`src/rtl/tx_interp_pkg.sv`:
```
// tx_interp_pkg: constants and types shared across the Tx interpolation chain
package tx_interp_pkg;
  localparam int IN_W       = 20;
  localparam int OUT_W      = 11;
  localparam int SHIFT      = 9;
  localparam int NUM_PHASES = 4;
  localparam int ROUND_BIAS = 1 << (SHIFT - 1);
  typedef logic [1:0] phase_t;
  typedef enum logic {ST_IDLE, ST_EMIT} state_t;
endpackage

```
`src/rtl/interp_round_sat.sv`:
```
// interp_round_sat: round half-up, normalise by 2^SHIFT and saturate to OUT_W
module interp_round_sat #(
  parameter int IN_W  = tx_interp_pkg::IN_W,
  parameter int OUT_W = tx_interp_pkg::OUT_W,
  parameter int SHIFT = tx_interp_pkg::SHIFT
) (
  input  logic signed [IN_W-1:0]  x_i,
  output logic signed [OUT_W-1:0] y_o,
  output logic                    sat_o
);
  localparam int SW = IN_W + 1 - SHIFT;
  logic signed [IN_W:0]     biased;
  logic signed [SW-1:0]     shifted;
  logic        [SW-OUT_W:0] top;
  assign biased  = {x_i[IN_W-1], x_i} + (IN_W+1)'(1 << (SHIFT - 1));
  assign shifted = SW'(biased >>> SHIFT);
  assign top     = shifted[SW-1:OUT_W-1];
  assign sat_o   = (top != '0) && (top != '1);
  assign y_o     = sat_o ? {top[SW-OUT_W], {(OUT_W-1){~top[SW-OUT_W]}}} : shifted[OUT_W-1:0];
endmodule

```
`src/rtl/interp_polyphase_commutator.sv`:
```
// interp_polyphase_commutator: double-buffer four branch outputs and serialise them E0..E3
module interp_polyphase_commutator #(
  parameter int IN_W  = tx_interp_pkg::IN_W,
  parameter int OUT_W = tx_interp_pkg::OUT_W,
  parameter int SHIFT = tx_interp_pkg::SHIFT
) (
  input  logic                    clk,
  input  logic                    rst_n,
  input  logic                    in_valid,
  input  logic [IN_W-1:0]         e0,
  input  logic [IN_W-1:0]         e1,
  input  logic [IN_W-1:0]         e2,
  input  logic [IN_W-1:0]         e3,
  input  logic                    ovr_clr,
  output logic                    out_valid,
  output logic signed [OUT_W-1:0] out_sample,
  output logic [1:0]              out_phase,
  output logic                    sat,
  output logic                    overrun
);
  import tx_interp_pkg::*;
  typedef logic [NUM_PHASES-1:0][IN_W-1:0] bank_t;
  state_t st_q, st_d;
  phase_t phase_q, phase_d;
  bank_t act_q, act_d, pend_q, pend_d, in_set;
  logic pfull_q, pfull_d, ovr_q, ovr_d;
  logic vld_q, vld_d, sat_q, sat_d;
  logic signed [OUT_W-1:0] smp_q, smp_d, rs_y;
  phase_t oph_q, oph_d;
  logic rs_sat, emit, last;
  assign in_set = {e3, e2, e1, e0};
  assign emit   = st_q == ST_EMIT;
  assign last   = phase_q == phase_t'(NUM_PHASES - 1);
  interp_round_sat #(.IN_W(IN_W), .OUT_W(OUT_W), .SHIFT(SHIFT)) u_rs (
    .x_i  (act_q[phase_q]),
    .y_o  (rs_y),
    .sat_o(rs_sat)
  );
  // next state: start/continue emission, refill active from inputs or pending, park or drop jitter sets
  always_comb begin
    st_d    = st_q;
    phase_d = emit ? phase_q + 2'd1 : 2'd0;
    act_d   = act_q;
    pend_d  = pend_q;
    pfull_d = pfull_q;
    ovr_d   = ovr_q & ~ovr_clr;
    vld_d   = emit;
    smp_d   = emit ? rs_y : '0;
    sat_d   = emit & rs_sat;
    oph_d   = emit ? phase_q : 2'd0;
    if (!emit) begin
      if (in_valid) begin
        act_d = in_set;
        st_d  = ST_EMIT;
      end
    end else if (last) begin
      if (in_valid) act_d = in_set;
      else if (pfull_q) begin
        act_d   = pend_q;
        pfull_d = 1'b0;
      end else st_d = ST_IDLE;
    end else if (in_valid) begin
      if (!pfull_q) begin
        pend_d  = in_set;
        pfull_d = 1'b1;
      end else ovr_d = 1'b1;
    end
  end
  // state, banks and registered outputs; reset discards everything immediately
  always_ff @(posedge clk or negedge rst_n) begin
    if (!rst_n) begin
      st_q    <= ST_IDLE;
      phase_q <= '0;
      act_q   <= '0;
      pend_q  <= '0;
      pfull_q <= 1'b0;
      ovr_q   <= 1'b0;
      vld_q   <= 1'b0;
      smp_q   <= '0;
      sat_q   <= 1'b0;
      oph_q   <= '0;
    end else begin
      st_q    <= st_d;
      phase_q <= phase_d;
      act_q   <= act_d;
      pend_q  <= pend_d;
      pfull_q <= pfull_d;
      ovr_q   <= ovr_d;
      vld_q   <= vld_d;
      smp_q   <= smp_d;
      sat_q   <= sat_d;
      oph_q   <= oph_d;
    end
  end
  assign out_valid  = vld_q;
  assign out_sample = smp_q;
  assign out_phase  = oph_q;
  assign sat        = sat_q;
  assign overrun    = ovr_q;
endmodule
```
`config.mk`:
```
export PLATFORM = ihp-sg13g2
export DESIGN_NAME = interp_polyphase_commutator
export DESIGN_NICKNAME = d
export VERILOG_FILES = /design/src/rtl/tx_interp_pkg.sv /design/src/rtl/interp_round_sat.sv /design/src/rtl/interp_polyphase_commutator.sv
export SDC_FILE = /design/constraint.sdc
export NUM_CORES = 1
export LEC_CHECK = 0
export BUFFER_PORTS_ARGS = -buffer_cell sg13g2_buf_2
export CAP_MARGIN = 20
export CORE_MARGIN = 25
export CORE_UTILIZATION = 40
export CTS_CLUSTER_SIZE = 8
export DETAILED_ROUTE_END_ITERATION = 8
export PLACE_DENSITY_LB_ADDON = 0.25
export SLEW_MARGIN = 20
export SYNTH_ARGS = -nofsm -noshare
export SYNTH_HDL_FRONTEND = slang
export SYNTH_SLANG_ARGS = --single-unit
```
`constraint.sdc`:
```
create_clock -name clk -period 2.04 [get_ports clk]
set_clock_uncertainty 0.15 [all_clocks]
set_input_delay 0.408 -clock clk [delete_from_list [all_inputs] [get_ports clk]]
set_output_delay 0.408 -clock clk [all_outputs]
set_load 0.01 [all_outputs]
```
==> results by group, run 1 <==
Timing
  – Fin crit share: 91.1%
  – RSZ-0062 raised after global routing: no
  – Hold Vio Cnt, Final: 0
  – Slew HR: 87.9%
  – Final Max Slew Viols: 0
  – Min Tclk post-route: between 1.5 and 2 ns
  – Max Fclk: 0.538 GHz
  – Worst slew pin tran: 0.305 ns
  – Final setup vio count: 0
  – Max-fanout violation count: 1
  – Post-Route Setup TNS: 0 ns

Die
  – Die span in y: between 200 and 250 um
  – Row cnt: 40
  – DIE AREA: 0.0422 mm^2
  – Initial Utilization: 41.4%
  – Die width: 205 um
  – TAP cells: 0
  – IO Pins: 100
  – Core area: roughly 0.023 mm^2

Routing
  – WL final: 17900 um
  – WL/cell: ~28 um
  – Metal3 wire len: 7470 um
  – Post-DR vias/cell: 5.98
  – Initial DRC Count: 185
  – Metal4 Wirelength: roughly 150 um
  – Remaining DRCs: 0
  – DRT Pass-1 Iters: 4
  – DRT antenna net count: 0
  – Vias: 3828
  – Wire length on Metal2: 10300 um

Clock network
  – CTS Buf Count: 49
  – CTS tree: done
  – Post CTS Setup Buffer Count: 0
  – Worst-Skew Late Latency: 0.37 ns
  – Clk root buf: buf_8
  – Clock buffer depth: 3
  – CTS Sinks: 116
  – Clock Pin Slew Worst Setup and Hold Paths: 0.02 ns
  – Post-cts sizing count: 0
  – H-tree level count: 5
  – Cts hold-fix bufs: 0

Pwr
  – Sequential power share: 47.1%
  – Internal power: 0.00825 W
  – Sw Ratio: 23.4%
  – Cell Pwr Density: 894 mW/mm^2
  – Power Total: 0.0108 W
  – Clock Power Share: 30.1%
  – Net Sw Power: ~0.0025 W
  – Leakage power: 804 nW
  – Combinational share of power: 22.8%
  – Maximum vdd drop: 9.41 mV

Flow run
  – Max-cap violations: 0

Place
  – Hpwl dp: 13700 um
  – PortBufs: 67
  – Placed Area: between 0.01 and 0.015 mm^2
  – GPL Wtd Cong: 0.504

Worst setup path
  – Startpoint Class: flop
  – Worst setup path category: flop to flop
  – CP endpoint kind: flop
  – Data required time of the worst path: 2.12 ns
  – Largest fanout on the critical path: 8
  – CP Data Arrival Time: 1.94 ns

Final layout
  – Area growth syn-to-layout: 24.7%
  – Layout Nets: 714
  – Share of cells above drive strength 1: 19.4%
  – # diodes: 0
  – Number of fill cells: about 1300
  – Cell area after layout: 0.0121 mm^2

Hold path
  – Hold/Removal Path Class: primary input to flop

Synthesis
  – Post-Syn Area: ~0.0097 mm^2
  – Synth cell types: 25
  – Synth warn: 1
  – Syn Area/Cell: 20.6 um^2
  – Seq/Total Area, Yosys: between 50% and 60%
  – Mapped Cells: 470
  – Cell accounting for the most synthesized area: dfrbpq_1
  – Top cell type's share of synthesized area: between 50% and 60%
  – Top cells by area, synth: dfrbpq_1 59%, a21oi_1 10%, mux2_1 9.2%
  – Syn nets: 554
  – Yosys reg bits: roughly 120

Status
  – Status: complete, but fails checks
  – Failing checks: fanout limit

Global routing
  – Initial antenna violation count: 0
  – Global-route wire length before repair: 27900 um
  – Global router's overall resource usage: under 10%
  – Overflow after GRT: 0
  – Vias in the first global route: between 4000 and 5000
  – Maximum number of pins on one net before global-route repair: 17
==> routing by layer <==
metal   vias to the layer above  part of all wire (%)  GRT usage (%)
Metal1                     2071                     -              -
Metal2                     1711                    57           15.2
Metal3                       46                    42           8.94
Metal4                        0                  0.85              0
Metal5                        -                     0              0
==> worst paths after layout <==
path / startpoint / endpoint / slack, ns / cells past startpoint
max: phase_q[0] / out_sample[0] / 0.18 / 6
max reg2reg: phase_q[0] / out_sample[0] / 0.18 / 6
min in group asynchronous: rst_n / pend_q[19] / 0.31 / 2
min reg2reg: overrun / overrun / 0.14 / 2
max in group asynchronous: rst_n / pend_q[73] / 1.09 / 3
min: ovr_clr / overrun / 0.03 / 2
==> layout by cell type (no fill, tap or decap) <==
cell and count:
dfrbpq_1 116, a21oi_1 107, buf_2 74, buf_1 70, nor2_1 53, mux2_1 49
nor2b_1 48, buf_8 34, inv_1 17, buf_16 16, mux4_1 12, o21ai_1 11
and2_1 7, nand2_1 6, nand3_1 4, and4_1 3, nand4_1 3, and3_1 2
or2_1 2, xnor2_1 2, nor3_1 1, xor2_1 1, a21o_1 1, nand2b_1 1
==> power groups by stage <==
stage          clock network [W]  logic [W]  registers, W
2_1_floorplan                  0    0.00190       0.00496
4_1_cts                  0.00328    0.00249       0.00509
3_5_place_dp                   0    0.00246       0.00510
3_3_place_gp                   0    0.00239       0.00508
6_report                 0.00325    0.00246       0.00507
5_1_grt                  0.00340    0.00276       0.00516
==> cell type report <==
| class | count | area (um^2) | share of cell area (%) |
|---|---|---|---|
| multi-input cells | 313 | 3570 | 29.6 |
| repair buffers | 145 | 1200 | 9.98 |
| clock buffers | 49 | 1500 | 12.5 |
| clock inverters | 12 | 65.3 | 0.542 |
| flip-flops and latches | 116 | 5680 | 47.1 |
| inverters | 5 | 27.2 | 0.226 |
==> Yosys cell counts <==
| cell type | count |
|---|---|
| buf_4 | 1 |
| xor2_1 | 1 |
| nor2_1 | 53 |
| buf_2 | 13 |
| dfrbpq_1 | 116 |
| nand2_1 | 6 |
| buf_16 | 2 |
| nor2b_1 | 48 |
| a21o_1 | 1 |
| xnor2_1 | 2 |
| and4_1 | 3 |
| or2_1 | 2 |
| buf_1 | 19 |
| nor3_1 | 1 |
| nand3_1 | 4 |
| and2_1 | 7 |
| mux2_1 | 49 |
| buf_8 | 1 |
| nand2b_1 | 1 |
| mux4_1 | 12 |
| o21ai_1 | 11 |
| nand4_1 | 3 |
| and3_1 | 2 |
| a21oi_1 | 107 |
| inv_1 | 5 |
==> worst max-delay path, cell delays in order (launching register included) <==
cell      delay (ns)
dfrbpq_1        0.36
buf_2           0.23
mux4_1          0.24
and4_1          0.23
nand4_1         0.23
or2_1           0.19
a21oi_1         0.09
==> kinds of logic (layout without fill, tap and decap cells) <==
family                    Yosys count  count (layout)  synth area share [%]
AOI/OAI and AO/OA                 119             119                  11.2
and+or+nand+nor                   130             130                  11.4
DFF                               116             116                  58.8
buffers and inverters              41             211                  4.26
xor gates and xnor gates            3               3                 0.450
muxes                              61              61                  13.9
==> through the flow <==
| stage | hold WS, ns | utilization [%] | cells | setup slack [ns] |
|---|---|---|---|---|
| after floorplan | 0.0422 | - | 470 | 0.540 |
| after global placement | 0.133 | 44.9 | 579 | 0.252 |
| after detailed placement | 0.137 | 44.9 | 579 | 0.222 |
| after CTS | 0.00844 | 51.6 | 640 | 0.207 |
| after global routing | 0.00465 | 51.6 | 640 | 0.0855 |
| final | 0.0311 | 51.6 | 640 | 0.181 |
==> state kept, by name, summed over array words and instances (netlist names) <==
| register | cells |
|---|---|
| emit | 1 |
| out_phase | 2 |
| pend_q | 48 |
| pfull_q | 1 |
| out_valid | 1 |
| overrun | 1 |
| out_sample | 11 |
| act_q | 48 |
| sat | 1 |
| phase_q | 2 |
Note: power is estimated with default switching activity, not from simulation.
==> inputs of run 2 (changes only) <==
--- a/config.mk
+++ b/config.mk
@@ -12,6 +12,7 @@
 export CTS_CLUSTER_SIZE = 8
 export DETAILED_ROUTE_END_ITERATION = 8
 export PLACE_DENSITY_LB_ADDON = 0.25
+export REMOVE_ABC_BUFFERS = 1
 export SLEW_MARGIN = 20
 export SYNTH_ARGS = -nofsm -noshare
 export SYNTH_HDL_FRONTEND = slang
==> results by group, run 2 (same netlist as run 1, synthesis figures left out) <==
Routing
  – Initial DRC Count: 152
  – Remaining DRCs: 0
  – WL/cell: 27.7 um
  – DRT antenna net count: 0
  – Post-DR vias/cell: 6.11
  – WL final: 17500 um
  – Vias: 3868
  – DRT Pass-1 Iters: 4

Place
  – GPL Wtd Cong: 0.509
  – DP Worst Slack: roughly 0.18 ns
  – Hpwl dp: 13000 um
  – Placed Cells: 572
  – PortBufs: 67

Timing
  – Worst slew pin tran: 0.601 ns
  – Final setup vio count: 0
  – Setup WS post-layout: 0.247 ns
  – Hold Vio Cnt, Final: 0
  – Max Fclk: 0.558 GHz
  – Max-fanout violation count: 1
  – Min Tclk post-route: 1.79 ns
  – Fin crit share: 87.9%
  – RSZ-0062 raised after global routing: no
  – Slew HR: around three quarters
  – Final Max Slew Viols: 0

Pwr
  – Internal power: 0.00825 W
  – Leakage power: 803 nW
  – Sequential power share: a little under half
  – Net Sw Power: 0.00247 W
  – Clock Power Share: 30.1%
  – Maximum vdd drop: 11.0 mV
  – Sw Ratio: between 20 and 25%
  – Combinational share of power: 22.9%
  – Cell Pwr Density: about 900 mW/mm^2
  – Power Total: 0.0107 W

Worst setup path
  – Worst setup path category: flop to flop
  – Data required time of the worst path: 2.12 ns
  – Max stage delay on crit path: 0.31 ns
  – Critical path cell sequence: buf_8 -> mux4_1 -> and4_1 -> nand4_1 -> or2_1 -> a21oi_1
  – Startpoint Class: flop
  – Slowest cell on the critical path: dfrbpq_1
  – CP Buf/Inv Count: 1
  – Delay-heaviest family, CP: simple AND/OR/NAND/NOR gates
  – Largest fanout on the critical path: 8
  – CP endpoint kind: flop
  – CP Data Arrival Time: 1.87 ns

Clock network
  – Post CTS Setup Buffer Count: 0
  – Cts hold-fix bufs: 0
  – Clock Pin Slew Worst Setup and Hold Paths: 0.02 ns
  – Worst-Skew Late Latency: 0.36 ns
  – CTS Sinks: between 100 and 150
  – H-tree level count: 5
  – CTS tree: done
  – Post-cts sizing count: 0
  – Clock buffer depth: 3
  – Clk root buf: buf_8
  – CTS Buf Count: between 40 and 50

Global routing
  – Vias in the first global route: 4168
  – Maximum number of pins on one net before global-route repair: 17
  – Global-route wire length before repair: 27600 um
  – Overflow after GRT: 0
  – Global router's overall resource usage: 5.70%
  – Initial antenna violation count: 0

Die
  – Initial Utilization: about 41%
  – Die span in y: 205 um
  – DIE AREA: between 0.04 and 0.05 mm^2
  – Core area: 0.0234 mm^2
  – Row cnt: 40
  – IO Pins: 100
  – TAP cells: 0
  – Die width: 205 um

Final layout
  – Layout Nets: 707
  – Non-filler cells, final: between 600 and 700
  – Area growth syn-to-layout: 24.4%
  – Commonest non-fill, non-tap cell in the layout: dfrbpq_1
  – # diodes: 0
  – Core Util, Final: 51.5%
  – Share of cells above drive strength 1: about a fifth
  – Most frequent cells in the layout: 116 x dfrbpq_1, 107 x a21oi_1, 75 x buf_2

Status
  – Status: complete, but fails checks
  – Failing checks: fanout limit

Flow run
  – Max-cap violations: 0

Hold path
  – Hold/Removal Path Class: primary input to flop
[run 2: cell types whose count changed in the layout (fill, tap and decap cells not counted)]
cell / before / now
buf_1: 70 / 61
buf_2: 74 / 75
buf_8: 34 / 35
[run 2: layer usage]
metal | share of wire, % | GRT usage [%] | wire (um) | vias to the layer above
Metal4 | 1.1 | 0 | 194 | 0
Metal5 | 0 | 0 | 0 | -
Metal2 | 52 | 13.4 | 9050 | 1777
Metal3 | 47 | 9.77 | 8260 | 34
Metal1 | - | - | - | 2057
[run 2: power groups by stage]
stage | logic, W | clock network, W | registers, W
floorplan | 0.00182 | 0 | 0.00503
global placement | 0.00239 | 0 | 0.00502
detailed placement | 0.00246 | 0 | 0.00506
CTS | 0.00250 | 0.00326 | 0.00504
global route | 0.00277 | 0.00338 | 0.00512
finish | 0.00246 | 0.00323 | 0.00503
[run 2: final timing paths]
kind | from | to | slack [ns] | cells past startpoint
worst min-delay path | ovr_clr | overrun | 0.05 | 2
worst min register to register | emit | out_valid | 0.12 | 0
worst max register to register | phase_q[0] | out_sample[1] | 0.25 | 6
min in group asynchronous | rst_n | pend_q[53] | 0.16 | 1
max in group asynchronous | rst_n | out_sample[1] | 1.05 | 3
worst max-delay path | phase_q[0] | out_sample[1] | 0.25 | 6
[run 2: area by class of cell]
cell class / instances / area (um^2)
clock buffers: 49 / 1500
multi-input cells: 313 / 3570
fillers: 1285 / 11300
repair buffers: 138 / 1170
flip-flops and latches: 116 / 5680
clock inverters: 12 / 65.3
inverters: 5 / 27.2
[run 2: through the flow]
| step | hold WS [ns] | cell area (um^2) | TNS, ns |
|---|---|---|---|
| after CTS | 0.0378 | 12000 | 0 |
| after global routing | 0.0274 | 12000 | 0 |
| after floorplan | 0.131 | 9280 | -108.31 |
| after global placement | 0.104 | 10500 | 0 |
| after detailed placement | 0.116 | 10500 | 0 |
| final | 0.0525 | 12000 | 0 |
==> inputs of run 3 (changes only) <==
--- a/config.mk
+++ b/config.mk
@@ -8,10 +8,11 @@
 export BUFFER_PORTS_ARGS = -buffer_cell sg13g2_buf_2
 export CAP_MARGIN = 20
 export CORE_MARGIN = 25
-export CORE_UTILIZATION = 40
+export CORE_UTILIZATION = 54
 export CTS_CLUSTER_SIZE = 8
 export DETAILED_ROUTE_END_ITERATION = 8
 export PLACE_DENSITY_LB_ADDON = 0.25
+export RECOVER_POWER = 50
 export REMOVE_ABC_BUFFERS = 1
 export SLEW_MARGIN = 20
 export SYNTH_ARGS = -nofsm -noshare
==> results by group, run 3 (same netlist as run 1, synthesis figures left out) <==
Routing
  – Initial DRC Count: 264
  – Post-DR vias/cell: about 6
  – Metal3 wire len: 7430 um
  – WL/cell: around 26 um
  – Remaining DRCs: 0
  – Vias: 3958
  – Wire length on Metal2: approximately 9300 um
  – WL final: 17000 um
  – DRT antenna net count: 0
  – Metal4 Wirelength: 299 um
  – DRT Pass-1 Iters: 4

Worst setup path
  – CP Data Arrival Time: 1.94 ns
  – Startpoint Class: flop
  – Worst reg2reg path depth: 7
  – CP endpoint kind: flop
  – Data required time of the worst path: 2.18 ns
  – Largest fanout on the critical path: 8
  – Worst setup path category: flop to flop

Global routing
  – Initial antenna violation count: 0
  – Global router's overall resource usage: 7.00%
  – Maximum number of pins on one net before global-route repair: 17
  – Global-route wire length before repair: 26900 um
  – Overflow after GRT: 0
  – Vias in the first global route: 4153

Timing
  – Setup WS post-layout: 0.238 ns
  – Max-fanout violation count: 1
  – Final setup vio count: 0
  – Max Fclk: about 0.55 GHz
  – Min Tclk post-route: 1.80 ns
  – RSZ-0062 raised after global routing: no
  – Fin crit share: around nine tenths
  – Final Max Slew Viols: 0
  – Slew HR: 80.9%
  – Hold Vio Cnt, Final: 0
  – Worst slew pin tran: roughly 0.48 ns

Place
  – GPL Wtd Cong: 0.511
  – DP Worst Slack: 0.244 ns
  – Placed Area: roughly 0.011 mm^2
  – PortBufs: 67
  – Hpwl dp: 12600 um

Die
  – Die span in y: around 180 um
  – IO Pins: 100
  – TAP cells: 0
  – DIE AREA: 0.0338 mm^2
  – Die width: 184 um
  – Initial Utilization: 55.0%
  – Row cnt: 35
  – Core area: 0.0176 mm^2

Status
  – Failing checks: fanout limit
  – Status: complete, but fails checks

Clock network
  – Post CTS Setup Buffer Count: 0
  – CTS Sinks: 116
  – CTS Buf Count: 49
  – H-tree level count: 5
  – Post-cts sizing count: 0
  – Clock buffer depth: 3
  – Clk root buf: buf_4
  – Worst-Skew Late Latency: 0.42 ns
  – Clock Pin Slew Worst Setup and Hold Paths: 0.04 ns
  – CTS tree: done

Pwr
  – Maximum vdd drop: 7.74 mV
  – Leakage power: 456 nW
  – Cell Pwr Density: 817 mW/mm^2

Final layout
  – Cell area after layout: 0.0116 mm^2
  – Layout Nets: 731
  – Area growth syn-to-layout: 20.3%
  – Commonest non-fill, non-tap cell in the layout: dfrbpq_1
  – Share of cells above drive strength 1: 19.8%
  – Most frequent cells in the layout: 116 x dfrbpq_1, 107 x a21oi_1, 78 x buf_2
  – # diodes: 0

Hold path
  – Worst Hold Depth: 2
  – Hold/Removal Path Class: primary input to flop

Flow run
  – Max-cap violations: 0
[run 3: repair_timing]
item                                   CTS  global route
endpoints found under the hold margin    1             7
hold buffers                             1             7
setup endpoints to repair                0             0
[run 3: stage by stage]
step / total power [W] / util, % / hold slack, ns / cells / TNS [ns]
after floorplan: 0.00685 / - / 0.131 / 434 / -108.31
after global placement: 0.00750 / 60.1 / 0.0810 / 586 / 0
after detailed placement: 0.00764 / 60.2 / 0.0750 / 588 / 0
after CTS: 0.00954 / 65.5 / 0.0155 / 650 / 0
after global routing: 0.0100 / 66.1 / 0.000830 / 657 / 0
final: 0.00951 / 66.1 / 0.0324 / 657 / 0
[run 3: layout make-up]
type / count / area (um^2)
fillers: 829 / 5950
flip-flops and latches: 116 / 5680
multi-input cells: 313 / 3570
repair buffers: 162 / 1430
clock buffers: 49 / 856
clock inverters: 12 / 65.3
inverters: 5 / 27.2
[run 3: worst paths after layout]
| kind | start | end | slack, ns |
|---|---|---|---|
| max in group asynchronous | rst_n | pend_q[18] | 1.04 |
| worst max register to register | phase_q[0] | act_q[56] | 0.24 |
| worst min-delay path | e1[12] | pend_q[32] | 0.03 |
| min in group asynchronous | rst_n | act_q[15] | 0.16 |
| worst min register to register | emit | out_valid | 0.08 |
| worst max-delay path | phase_q[0] | act_q[56] | 0.24 |
[run 3: worst max-delay path, cell delays in order (launching register included)]
cell and delay, ns:
dfrbpq_1 0.18, buf_2 0.19, nand2_1 0.19, a21oi_1 0.43, buf_2 0.19, buf_1 0.16, nor2_1 0.09, a21oi_1 0.09
[run 3: where the power goes]
part / internal [W] / switching (W)
Sequential: 0.00467 / 0.000354
Combinational: 0.00133 / 0.00128
Clock: 0.00118 / 0.000686
Total: 0.00718 / 0.00232
[run 3: per-layer routing]
layer	vias to the layer above	track usage, %	share of wire (%)
Metal4	0	0.107	1.8
Metal5	-	0	0
Metal2	1803	17.9	54
Metal3	54	10.8	44
Metal1	2101	-	-
